--- src/rtl/level_key_stepper.sv ---
// Two push-buttons (synchronized, debounced, auto-repeating) step a saturating
// level 0..MAX_LEVEL; the level feeds the seven-segment decoder and the effector.
module level_key_stepper #(
    parameter int DEBOUNCE_CYC  = 500000,
    parameter int REPEAT_DELAY  = 25000000,
    parameter int REPEAT_PERIOD = 5000000,
    parameter int MAX_LEVEL     = 31,
    parameter int INIT_LEVEL    = 0
) (
    input  logic       i_clk,
    input  logic       i_rst_n,
    input  logic       i_key_up_n,
    input  logic       i_key_down_n,
    input  logic       i_clear,
    output logic [4:0] o_level,
    output logic       o_step,
    output logic       o_at_min,
    output logic       o_at_max,
    output logic [1:0] o_dbg_state
);

    localparam int DW    = $clog2(DEBOUNCE_CYC + 1);
    localparam int RMAX  = (REPEAT_DELAY > REPEAT_PERIOD) ? REPEAT_DELAY : REPEAT_PERIOD;
    localparam int RW    = $clog2(RMAX + 1);
    localparam logic [4:0] MAX_L  = 5'(MAX_LEVEL);
    localparam logic [4:0] INIT_L = 5'(INIT_LEVEL);

    typedef enum logic [1:0] {
        IDLE   = 2'd0,
        DELAY  = 2'd1,
        REPEAT = 2'd2
    } state_t;

    // Index 0 is the up key, index 1 the down key; all key levels are active-low.
    logic [1:0]    sync1_q, sync2_q, stable_q, stable_d;
    logic [DW-1:0] db_cnt_q [2];
    logic [DW-1:0] db_cnt_d [2];

    state_t        state_q, state_d;
    logic          dir_q, dir_d;
    logic [RW-1:0] rpt_q, rpt_d;
    logic          step_req;
    logic          up_pressed, dn_pressed, latched_pressed;

    logic [4:0]    level_q, level_d;
    logic          step_q, step_d;
    logic          at_min_q, at_max_q;

    always_comb begin
        stable_d = stable_q;
        for (int k = 0; k < 2; k++) begin
            db_cnt_d[k] = '0;
            if (sync2_q[k] != stable_q[k]) begin
                if (db_cnt_q[k] == DW'(DEBOUNCE_CYC - 1)) begin
                    stable_d[k] = ~stable_q[k];
                end else begin
                    db_cnt_d[k] = db_cnt_q[k] + 1'b1;
                end
            end
        end
    end

    assign up_pressed      = ~stable_q[0];
    assign dn_pressed      = ~stable_q[1];
    assign latched_pressed = dir_q ? up_pressed : dn_pressed;

    // dir = 1 means up; the repeat counter expires on the cycle it holds 1.
    always_comb begin
        state_d  = state_q;
        dir_d    = dir_q;
        rpt_d    = rpt_q;
        step_req = 1'b0;
        case (state_q)
            IDLE: begin
                if (up_pressed ^ dn_pressed) begin
                    dir_d    = up_pressed;
                    step_req = 1'b1;
                    rpt_d    = RW'(REPEAT_DELAY);
                    state_d  = DELAY;
                end
            end
            DELAY, REPEAT: begin
                if (!latched_pressed) begin
                    state_d = IDLE;
                end else if (rpt_q == RW'(1)) begin
                    step_req = 1'b1;
                    rpt_d    = RW'(REPEAT_PERIOD);
                    state_d  = REPEAT;
                end else begin
                    rpt_d = rpt_q - 1'b1;
                end
            end
            default: state_d = IDLE;
        endcase
    end

    always_comb begin
        level_d = level_q;
        step_d  = 1'b0;
        if (i_clear) begin
            level_d = INIT_L;
        end else if (step_req) begin
            if (dir_d) begin
                if (level_q < MAX_L) begin
                    level_d = level_q + 5'd1;
                    step_d  = 1'b1;
                end
            end else if (level_q != 5'd0) begin
                level_d = level_q - 5'd1;
                step_d  = 1'b1;
            end
        end
    end

    always_ff @(posedge i_clk) begin
        if (!i_rst_n) begin
            sync1_q  <= 2'b11;
            sync2_q  <= 2'b11;
            stable_q <= 2'b11;
            for (int k = 0; k < 2; k++) db_cnt_q[k] <= '0;
            state_q  <= IDLE;
            dir_q    <= 1'b0;
            rpt_q    <= '0;
            level_q  <= INIT_L;
            step_q   <= 1'b0;
            at_min_q <= (INIT_L == 5'd0);
            at_max_q <= (INIT_L == MAX_L);
        end else begin
            sync1_q  <= {i_key_down_n, i_key_up_n};
            sync2_q  <= sync1_q;
            stable_q <= stable_d;
            for (int k = 0; k < 2; k++) db_cnt_q[k] <= db_cnt_d[k];
            state_q  <= state_d;
            dir_q    <= dir_d;
            rpt_q    <= rpt_d;
            level_q  <= level_d;
            step_q   <= step_d;
            at_min_q <= (level_d == 5'd0);
            at_max_q <= (level_d == MAX_L);
        end
    end

    assign o_level     = level_q;
    assign o_step      = step_q;
    assign o_at_min    = at_min_q;
    assign o_at_max    = at_max_q;
    assign o_dbg_state = state_q;

endmodule

--- config.mk ---
export PLATFORM = asap7
export DESIGN_NAME = level_key_stepper
export DESIGN_NICKNAME = d
export VERILOG_FILES = /design/src/rtl/level_key_stepper.sv
export SDC_FILE = /design/constraint.sdc
export NUM_CORES = 1
export LEC_CHECK = 0
export BUFFER_PORTS_ARGS = -buffer_cell BUFx3_ASAP7_75t_R
export CAP_MARGIN = 40
export CORE_MARGIN = 1
export CORE_UTILIZATION = 55
export CORNER = WC
export CTS_CLUSTER_SIZE = 25
export DETAILED_ROUTE_END_ITERATION = 6
export HOLD_SLACK_MARGIN = 15.0
export PLACE_DENSITY = 0.73
export SYNTH_ARGS = -nofsm -noshare
export SYNTH_HDL_FRONTEND = slang
export SYNTH_SLANG_ARGS = --single-unit
--- constraint.sdc ---
# times in ps, capacitances in fF
create_clock -name i_clk -period 1390 [get_ports i_clk]
set_input_delay 69.5 -clock i_clk [delete_from_list [all_inputs] [get_ports i_clk]]
set_output_delay 69.5 -clock i_clk [all_outputs]
set_load 1 [all_outputs]
After elaboration in Yosys (flattened, before gate mapping)
Memory sizes are Yosys's and may differ from the RTL's. Cells that the tools add are included.

Input bits: 5. Output and inout bits: 10. Memories: 1. Memory bits (writable): 38. Logic and storage cells: 77. Flip-flop bits (word level): 42.

$add $sub $neg: 5. Multiplexer cells: 31. Order comparisons: 1. Reductions and logical operators: 10. Eq/ne operators: 11. Bitwise operators: 7.

Memories: db_cnt_q (words 2, bits a word 19, rd ports 2, clocked after memory_dff 0, write ports 2, line 36) `logic [DW-1:0] db_cnt_q [2];`.

Operators by type and width (count): $mux W19 (6); $mux W25 (3); $pmux W25 S2 (1); $add A19 B1 Y19 const B (2); $eq A19 B19 Y1 const B (2); $eq A25 B1 Y1 const B (1); $mux W5 (5); $sub A25 B1 Y25 const B (1); $mux W1 (11); $mux W2 (3); $reduce_and A2 Y1 (3); $add A5 B1 Y5 const B (1); $eq A5 B5 Y1 const B (1); $logic_not A5 Y1 (1); $lt A5 B5 Y1 const B (1); $reduce_bool A5 Y1 (1); $sub A5 B1 Y5 const B (1); $ne A2 B2 Y1 const B (2); $not A1 Y1 (4); $pmux W2 S2 (1); $ne A3 B3 Y1 const B (1); $reduce_and A3 Y1 (1); $reduce_or A3 Y1 (1); $eq A2 B1 Y1 const B (1); other kinds (8) (10).

Logic depth before layout (Yosys ltp)
Gate-level depths: netlist of the first run.

Depth in word-level cells: 8. Gate-level depth with buffers: 10. Gate-level depth less buffers: 8.

Least setup slack after synthesis of the first run
No wires, ideal clock.

Kind: register -> register. Start: memory db_cnt_q[0][0] (netlist name). End: memory db_cnt_q[0][17] (netlist name). Required time: 1361.8 ps. Clock period less this slack: 649.0 ps. Stages on the path, launching flop included: 9. Path slack: 741.0 ps. Library setup time: 28.2 ps. Arrival: 620.8 ps. Buffers on the path: 0. Path through: DFFHQNx1 > OR5x2 > OR5x2 > OR4x2 > OR3x1 > OR2x2 > OR3x1 > XOR2x2 > AND2x2.

RTL lines (line): from (decl) (36).

==> flow_summary.ini, run 1 <==
[power_and_ir_drop]
p_per_area_nw_per_um2 = 1390
ir_drop_mv = 0.557
cellLeakagePower_uw = 0.847

[synthesis]
synth_top_cell_area_share_pct = 41.9
synth.distinct_cells = 32
netlist.top_cell.by_area = DFFHQNx1
ys_seq_area_share_pct = 41.9
synth_adder_area_share_pct = 0
yosys_warnings = 1
synth_compound_area_share_pct = 13.9
syn_area_um2 = 55.7
syn_nets = 416
synth.top_cells.by_area = DFFHQNx1 (42%), AND3x1 (9.1%), NAND2x1 (5.5%)
synth_simple_gate_area_share_pct = 33.0
synthXorXnorAreaFrac_pct = 7.49
ys_ff_latch = 80
post_synth_inst_count = 411
syn_area_per_cell_um2 = 0.136
synth_comb_area_leader = simple AND/OR/NAND/NOR gates

[routing]
vias_per_cell = 6.90
wl_per_cell_um = 1.63
drt_first_pass_iters = 3
wl_um = 821
drt_iter0_markers = 66
ant_nets = 0
drc = 0
vias = 3483

[floorplanning]
row_count = 36
io_pins = 15
die_w_um = 12.1
die_height_um = 12.1
initial_core_util_pct = 57.4
die-area_um2 = 146
coreArea_um2 = 97.1

[sta]
hold_viol = 0
rsz0062_at_grt = false
max_freq_mhz = 1470
worstMarginPinSlew_ps = 130
fin_worst_skew_ps = 9.95
finalCritPeriodShare_pct = 49.1
whs_ps = 29.7
setup_viol = 0
drv_slew = 0
slew_headroom_pct = 59.5
min_period_ps = 682
setup_tns_ps = 0

[worst_setup_path]
cp-start-kind = flop
path_cells = OR5x2, OR5x2, OR4x2, OR3x1, OR2x2, OR3x1, XOR2x2, AND2x2
slowest_delay_ps = 113
cp_slowest_cell = DFFHQNx1
ff2ff_setup_slack_ps = 708
crit_buf_inv = 0
setup.worst_path.end_class = flop
criticalPathCategory = flop to flop
reg2reg_depth = 8
reg2reg_from = db_cnt_q[0][0]
arrival_ps = 758
cp_data_required_time_ps = 1466
r2r_end = db_cnt_q[0][17]
critPathMaxFanout = 6
critPathTopFamily = simple AND/OR/NAND/NOR gates

[worst_hold_path]
hp-start = i_clear
min_path_type = input port to flop
min_to = o_level[4]
holdPathStages = 4

[global_route]
grt_max_degree = 29
grt_util_all_layers_pct = 7.05
gr-total-overflow = 0
grt_pass1_wl_um = 1390
grt_pass1_vias = 3275

[clock_tree]
clkTransAtPathRegs_ps = 56
post_cts_resized = 0
clkLatencyLatePin_ps = 99
cts_setup_buffers = 0
cts_sinks = 80
cts-root-buf = BUFx2
cts_tree = done
h-tree-depth = 3
clock_path_buffers = 2
cts_made_buffers = 9

[layout]
mostFrequentLayoutCells = DFFHQNx1 (80), AND3x1 (58), NAND2x1 (35)
drive_gt1_share_pct = 33.5
final_common_cell = DFFHQNx1
fillers = 525
diodes = 0
final_nets = 434
area_growth_pct = 7.33

[status]
status = completed

[place]
hpwlAfterDp_um = 584
gp_congestion = 0.504
port_buffers = 14

[flow_run]
cap_violations = 0
per-stage QoR:
step                      worst slack, ps  cell area (um^2)  utilization (%)  power [uW]  instances
after global routing                  691              59.8             61.6        85.3        505
after detailed placement              721              58.1             59.8        58.1        484
after CTS                             709              59.6             61.3        83.3        502
final                                 708              59.8             61.6        83.1        505
after floorplan                       741              55.7                -        57.7        411
after global placement                728              58.1             59.8        58.0        484
cell families after synthesis:
family | count (synthesis)
AND/OR/NAND/NOR | 200
flip-flops | 80
AO/OA/AOI/OAI | 66
buffers and inverters | 39
XOR/XNOR | 26
timing repair:
action	in CTS	in global routing
endpoints found under the setup margin	0	0
hold endpoints to repair	3	3
hold buffers	3	3
how the worst max path moves through the flow:
| stage | startpoint | end | slack [ps] | depth (start not counted) |
|---|---|---|---|---|
| after detailed placement | db_cnt_q[0][0] | db_cnt_q[0][17] | 721 | 8 |
| after global routing | db_cnt_q[0][0] | db_cnt_q[0][17] | 691 | 8 |
| after CTS | db_cnt_q[0][0] | db_cnt_q[0][17] | 709 | 8 |
| after global placement | db_cnt_q[0][0] | db_cnt_q[0][17] | 728 | 8 |
| final | db_cnt_q[0][0] | db_cnt_q[0][17] | 708 | 8 |
| after floorplan | db_cnt_q[0][0] | db_cnt_q[0][17] | 741 | 8 |
worst min-delay path, delay by kind of cell:
kind / cells / cell delay, ps
AO/OA/AOI/OAI: 1 / 16
buffers and inverters: 2 / 45
AND/OR/NAND/NOR: 1 / 24
per-layer routing:
metal | wire length (um) | up-vias | global-route usage, % | part of all wire, %
M1 | - | 1467 | - | -
M2 | 366 | 1898 | 16.7 | 45
M3 | 395 | 100 | 13.2 | 48
M4 | 41 | 18 | 2.20 | 5.0
M5 | 17 | 0 | 2.41 | 2.1
M6 | 0 | 0 | 0 | 0
M7 | 0 | - | 0 | 0
final cells by class:
class / count / area, um^2 / area share (%)
inverter: 26 / 1.14 / 1.90
tap: 72 / 2.10 / 3.51
timing repair buffer: 20 / 1.66 / 2.78
clock inverter: 2 / 0.146 / 0.244
sequential: 80 / 23.3 / 39.0
multi-input combinational: 292 / 30.3 / 50.7
clock buffer: 13 / 1.12 / 1.88
cell usage after synthesis:
library cell   n
AOI21x1       13
NAND2x1       35
XNOR2x2       16
AO32x1         2
DFFHQNx1      80
OA31x2         1
AND3x1        58
OR4x2          1
AND4x1        16
OR2x4          4
OR5x2          3
AOI221x1       2
OR2x2         12
AOI211x1       2
AO31x2         1
OR3x1         19
AO21x1         8
AO211x2        1
XOR2x2        10
OAI22x1        1
NOR2x1         6
BUFx2         13
OR4x1          5
AO221x1        1
INVx1         26
AND5x1         3
OR5x1          4
OAI21x1        6
OA21x2        28
NAND3x1        1
AND2x2        32
AND3x2         1
flip-flops by register name, indices dropped and copies added (netlist names):
| register | flops |
|---|---|
| sync1_q | 2 |
| o_at_min | 1 |
| o_dbg_state | 2 |
| rpt_q | 25 |
| stable_q | 2 |
| db_cnt_q | 38 |
| dir_q | 1 |
| o_level | 5 |
| o_at_max | 1 |
| o_step | 1 |
| sync2_q | 2 |
power breakdown:
group | internal (uW) | switching, uW
Clock | 9.65 | 17.5
Sequential | 53.3 | 0.122
Combinational | 0.692 | 0.947
Total | 63.7 | 18.5
Power figures use the tool's default switching activity.
==> run 2: changes to the inputs <==
--- a/config.mk
+++ b/config.mk
@@ -5,6 +5,7 @@
 export SDC_FILE = /design/constraint.sdc
 export NUM_CORES = 1
 export LEC_CHECK = 0
+export ABC_AREA = 1
 export BUFFER_PORTS_ARGS = -buffer_cell BUFx3_ASAP7_75t_R
 export CAP_MARGIN = 40
 export CORE_MARGIN = 1
@@ -13,7 +14,7 @@
 export CTS_CLUSTER_SIZE = 25
 export DETAILED_ROUTE_END_ITERATION = 6
 export HOLD_SLACK_MARGIN = 15.0
-export PLACE_DENSITY = 0.73
+export PLACE_DENSITY = 0.76
 export SYNTH_ARGS = -nofsm -noshare
 export SYNTH_HDL_FRONTEND = slang
 export SYNTH_SLANG_ARGS = --single-unit
==> constraint.sdc (replaced) <==
# times in ps, capacitances in fF
create_clock -name i_clk -period 620 [get_ports i_clk]
set_input_delay 31 -clock i_clk [delete_from_list [all_inputs] [get_ports i_clk]]
set_output_delay 31 -clock i_clk [all_outputs]
set_load 1 [all_outputs]
==> run 2 against run 1 <==
Via count is 20% higher. Cell area is 17% higher. Count of clock-buffer cells in the layout is 1 higher. Critical path depth is 4 higher. Wire length is 25% higher.
==> flow_summary.ini, run 2 <==
[layout]
largest_reg_flops = 38
final_common_cell = INVx1
top_register = db_cnt_q
drive_gt1_share_pct = 20.5
diodes = 0
multiInputGateArea_um2 = 36.3
final_nets = 571
regArea_um2 = 23.3
area_growth_pct = 8.46
fillers = 581
mostFrequentLayoutCells = INVx1 (89), DFFHQNx1 (80), NAND2x1 (61)

[synthesis]
synth_flop_cell = DFFHQNx1
synth_commonest_cells = INVx1 (89), DFFHQNx1 (80), NAND2x1 (61)
synth_compound_area_share_pct = 17.7
synthXorXnorAreaFrac_pct = 2.25
synth_top_cell_area_share_pct = 36.1
synth.most_common_cell = INVx1
synth.distinct_cells = 37
syn_area_um2 = 64.7
syn_nets = 543
netlist.top_cell.by_area = DFFHQNx1
ys_async_sr_fraction_pct = 0
synth_simple_gate_area_share_pct = 36.2
yosys_warnings = 1
ys_ff_latch = 80
synth.top_cells.by_area = DFFHQNx1 (36%), NAND2x1 (8.3%), NOR2x1 (7.4%)
synth_comb_area_leader = simple AND/OR/NAND/NOR gates
post_synth_inst_count = 538
synth_adder_area_share_pct = 0
ys_seq_area_share_pct = 36.1
syn_area_per_cell_um2 = 0.120

[sta]
fin_worst_skew_ps = 6.15
slew_headroom_pct = 55.1
drv_slew = 0
max_freq_mhz = 1820
setup_viol = 0
finalCritPeriodShare_pct = 88.5
worstMarginPinSlew_ps = 144
whs_ps = 21.4
min_period_ps = 549
rsz0062_at_grt = false
hold_viol = 0
setup_tns_ps = 0

[routing]
drc = 0
wl_um = 1020
vias = 4188
drt_iter0_markers = 52
wl_per_cell_um = 1.58
drt_first_pass_iters = 4
vias_per_cell = 6.46
ant_nets = 0

[global_route]
grt_pass1_vias = 3933
grt_pass1_wl_um = 1740
grt_util_all_layers_pct = 8.06
grt_max_degree = 20
gr-total-overflow = 0

[worst_setup_path]
path_cells = INVx1, NAND2x1, NAND2x1, NOR2x2, NOR2x2, INVx3, NAND2x2, NOR2x1, NAND2x1, INVx1, AO21x1, AOI21x1
arrival_ps = 618
critPathMaxFanout = 12
reg2reg_from = stable_q[1]
setup.worst_path.end_class = flop
criticalPathCategory = flop to flop
critPathTopFamily = simple AND/OR/NAND/NOR gates
cp_data_required_time_ps = 690
cp_slowest_cell = DFFHQNx1
critPathMostFrequentCell = NAND2x1
crit_start = stable_q[1]
cp-start-kind = flop
slowest_delay_ps = 112
crit_buf_inv = 3

[power_and_ir_drop]
p_int_uw = 163
cellLeakagePower_uw = 0.936
ir_drop_mv = 2.66
sw_frac_of_total_pct = 20.8
p_per_area_nw_per_um2 = 2960
clock_power_share_pct = 39.3
switching_power_uw = 43.2
seqPwrFrac_pct = 58.0
power_frac_comb_pct = 2.7

[floorplanning]
initial_core_util_pct = 56.9
die-area_um2 = 165
coreArea_um2 = 114
io_pins = 15
die_w_um = 12.8
row_count = 39
die_height_um = 12.8

[place]
gp_congestion = 0.597
hpwlAfterDp_um = 786
port_buffers = 14

[clock_tree]
h-tree-depth = 3
cts_made_buffers = 9
clkLatencyLatePin_ps = 94
cts-root-buf = BUFx4
cts_sinks = 80
clock_path_buffers = 2
post_cts_resized = 0
cts_tree = done
cts_setup_buffers = 0
clkTransAtPathRegs_ps = 37
hold_buffers = 10

[flow_run]
cap_violations = 0

[worst_hold_path]
min_path_type = input port to flop
hp-start = i_key_down_n

[status]
status = completed
[run 2: cell count changes in the layout (fill, tap and decap cells not counted), sizes merged, moves of 7 or more]
cell,previous run,this run
AND2,32,20
AND3,59,40
AO21,8,28
AOI21,13,30
BUF,33,41
INV,28,95
NAND2,35,69
NAND3,1,11
NOR2,6,60
OA21,28,20
OAI21,6,24
OR2,16,5
OR3,19,12
XNOR2,16,2
[run 2: kinds of logic after synthesis]
family	count (synthesis)
AOI/OAI and AO/OA	106
buffers and inverters	104
DFF	80
xor gates and xnor gates	9
and+or+nand+nor	239
[run 2: final timing paths]
path	end	slack (ps)	cells after the start
max	rpt_q[16]	71	12
min reg2reg	sync2_q[0]	68	1
min	sync1_q[1]	21	4
max reg2reg	rpt_q[16]	71	12
[run 2: per-layer routing]
layer | vias to the layer above | part of all wire (%) | GRT usage, % | wire length (um)
M4 | 27 | 7.0 | 2.90 | 72
M2 | 2218 | 42 | 18.8 | 434
M5 | 0 | 1.7 | 1.75 | 17
M1 | 1781 | - | - | -
M3 | 162 | 49 | 15.9 | 499
M6 | 0 | 0 | 0 | 0
M7 | - | 0 | 0 | 0
[run 2: per-stage QoR]
stage | cell area [um^2] | setup WS [ps] | total power [uW] | cells | util [%]
6_report | 70.1 | 71.2 | 208 | 648 | 61.7
5_1_grt | 70.1 | 46.2 | 212 | 648 | 61.7
4_1_cts | 70.1 | 74.1 | 208 | 648 | 61.7
3_5_place_dp | 67.5 | 81.7 | 130 | 623 | 59.4
3_3_place_gp | 67.5 | 93.1 | 130 | 623 | 59.4
2_1_floorplan | 64.7 | 157 | 129 | 538 | -
[run 2: tightest hold or removal path: cells and delay by family]
family | cells | cell delay (ps)
buf+inv | 3 | 75
simple gates | 1 | 34
[run 2: final cells by class]
class,instances,share of cell area [%]
multi-input combinational,354,51.7
timing repair buffer,27,3.10
sequential,80,33.3
tap,78,3.24
clock inverter,1,0.104
clock buffer,14,2.54
inverter,94,6.03
[run 2: power groups by stage]
stage                     clock network, uW  registers [uW]  logic (uW)
after floorplan                           0             125        3.78
after global routing                   85.8             120        5.87
after global placement                    0             125        4.72
after CTS                              82.2             120        5.63
final                                  81.5             120        5.60
after detailed placement                  0             125        4.76
==> run 3: changes to the inputs <==
--- a/config.mk
+++ b/config.mk
@@ -13,8 +13,9 @@
 export CORNER = WC
 export CTS_CLUSTER_SIZE = 25
 export DETAILED_ROUTE_END_ITERATION = 6
+export GPL_ROUTABILITY_DRIVEN = 1
 export HOLD_SLACK_MARGIN = 15.0
-export PLACE_DENSITY = 0.76
+export PLACE_DENSITY = 0.73
 export SYNTH_ARGS = -nofsm -noshare
 export SYNTH_HDL_FRONTEND = slang
 export SYNTH_SLANG_ARGS = --single-unit
==> constraint.sdc (replaced) <==
# times in ps, capacitances in fF
create_clock -name i_clk -period 660 [get_ports i_clk]
set_input_delay 33 -clock i_clk [delete_from_list [all_inputs] [get_ports i_clk]]
set_output_delay 33 -clock i_clk [all_outputs]
set_load 1 [all_outputs]
==> run 3 against run 2 <==
First-iteration DRC count grew 62%. Via count is 0.57% higher. Total power down 2.6%. Hold slack worse by 2.5 ps. Cell area barely moved. Die area is the same. Cell count fell by 0.31%. Wire length decreased by 0.20%. Count of clock-buffer cells in the layout is 2 higher. Fmax shrank 2.3%. Critical path depth down 1. Largest power group unchanged.
==> flow_summary.ini, run 3 (synthesized netlist as in run 2, its figures left out) <==
[floorplanning]
initial_core_util_pct = 56.9
coreArea_um2 = 114
die-area_um2 = 165
io_pins = 15
die_height_um = 12.8
row_count = 39
die_w_um = 12.8

[layout]
finish.utilization_pct = 61.7
fillers = 621
area_growth_pct = 8.50
top_register = db_cnt_q
drive_gt1_share_pct = 20.2
largest_reg_flops = 38
mostFrequentLayoutCells = INVx1 (89), DFFHQNx1 (80), NAND2x1 (61)
diodes = 0
final_nets = 568
final_common_cell = INVx1

[global_route]
grt_pass1_wl_um = 1740
grt_max_degree = 20
gr-total-overflow = 0
grt_pass1_vias = 3993
grt_util_all_layers_pct = 7.99

[sta]
hold_viol = 0
min_period_ps = 562
setup_viol = 0
worstMarginPinSlew_ps = 180
max_freq_mhz = 1780
fin_worst_skew_ps = 6.57
drv_slew = 0
finalCritPeriodShare_pct = 85.1
rsz0062_at_grt = false
setup_tns_ps = 0
slew_headroom_pct = 43.7
worst_slack_ps = 98.2

[status]
status = completed

[routing]
drc = 0
vias_per_cell = 6.52
ant_nets = 0
wl_per_cell_um = 1.58
vias = 4212
drt_iter0_markers = 84
drt_first_pass_iters = 3
wl_um = 1020

[worst_setup_path]
criticalPathCategory = flop to flop
cp_slowest_cell = DFFHQNx1
critPathMaxFanout = 12
slowest_delay_ps = 108
setup.worst_path.end_class = flop
path_cells = INVx1, NAND2x1, NAND2x1, NOR2x2, NOR2x2, NOR2x1, OA21x2, NAND2x2, INVx1, NAND2x1, NOR2x2
arrival_ps = 633
cp-start-kind = flop
cp_data_required_time_ps = 731

[clock_tree]
clock_path_buffers = 2
clkLatencyLatePin_ps = 93
cts_sinks = 80
h-tree-depth = 3
cts_made_buffers = 9
post_cts_resized = 0
cts-root-buf = BUFx4
clkTransAtPathRegs_ps = 35
cts_tree = done

[place]
port_buffers = 14
hpwlAfterDp_um = 772
dp_slack_ps = 106
gp_congestion = 0.582

[power_and_ir_drop]
cellLeakagePower_uw = 0.937
ir_drop_mv = 1.54
p_per_area_nw_per_um2 = 2880

[flow_run]
cap_violations = 0

[worst_hold_path]
min_path_type = input port to flop
run 3: cell types whose count changed in the layout (fill, tap and decap cells not counted), sizes merged:
cell,previous run,this run
BUF,41,40
INV,95,94
run 3: routing by layer:
| metal | track usage [%] | wire length (um) |
|---|---|---|
| M7 | 0 | 0 |
| M6 | 0 | 0 |
| M5 | 2.12 | 20 |
| M4 | 1.86 | 51 |
| M3 | 15.8 | 497 |
| M2 | 19.2 | 451 |
run 3: power breakdown:
part | internal, uW | total, uW | switching (uW)
registers | 113 | 113 | 0.324
logic | 1.73 | 5.18 | 2.76
clock network | 46.5 | 83.7 | 37.1
run 3: worst max-delay path, delay by kind of cell, from the launching register on:
kind	cells	cell delay, ps
flops	1	108
simple gates	8	297
compound gates	1	71
buf+inv	2	59
run 3: timing repair:
action / in CTS / in global routing
endpoints found under the hold margin: 23 / 0
setup buffers: 0 / 0
hold buffers: 9 / 0
run 3: per-stage QoR:
step / hold WS, ps / instance area [um^2] / cells / power (uW)
floorplan: 50.0 / 64.7 / 538 / 121
global route: 15.1 / 70.2 / 646 / 207
global placement: 67.5 / 67.4 / 621 / 122
finish: 18.9 / 70.2 / 646 / 202
detailed placement: 67.8 / 67.4 / 621 / 122
CTS: 16.1 / 70.2 / 646 / 203
run 3: final timing paths:
| check | start | slack (ps) | endpoint | cells after the start |
|---|---|---|---|---|
| worst min register to register | sync1_q[1] | 65 | sync2_q[1] | 1 |
| worst max register to register | stable_q[0] | 98 | o_at_max | 11 |
| worst max-delay path | stable_q[0] | 98 | o_at_max | 11 |
| worst min-delay path | i_clear | 19 | o_at_max | 5 |
run 3: cell type report:
type	instances	area [um^2]	area share, %
tap	78	2.27	3.24
timing repair buffer	24	1.95	2.78
multi-input combinational	354	36.3	51.7
sequential	80	23.3	33.3
inverter	94	4.23	6.03
clock buffer	16	2.10	2.99
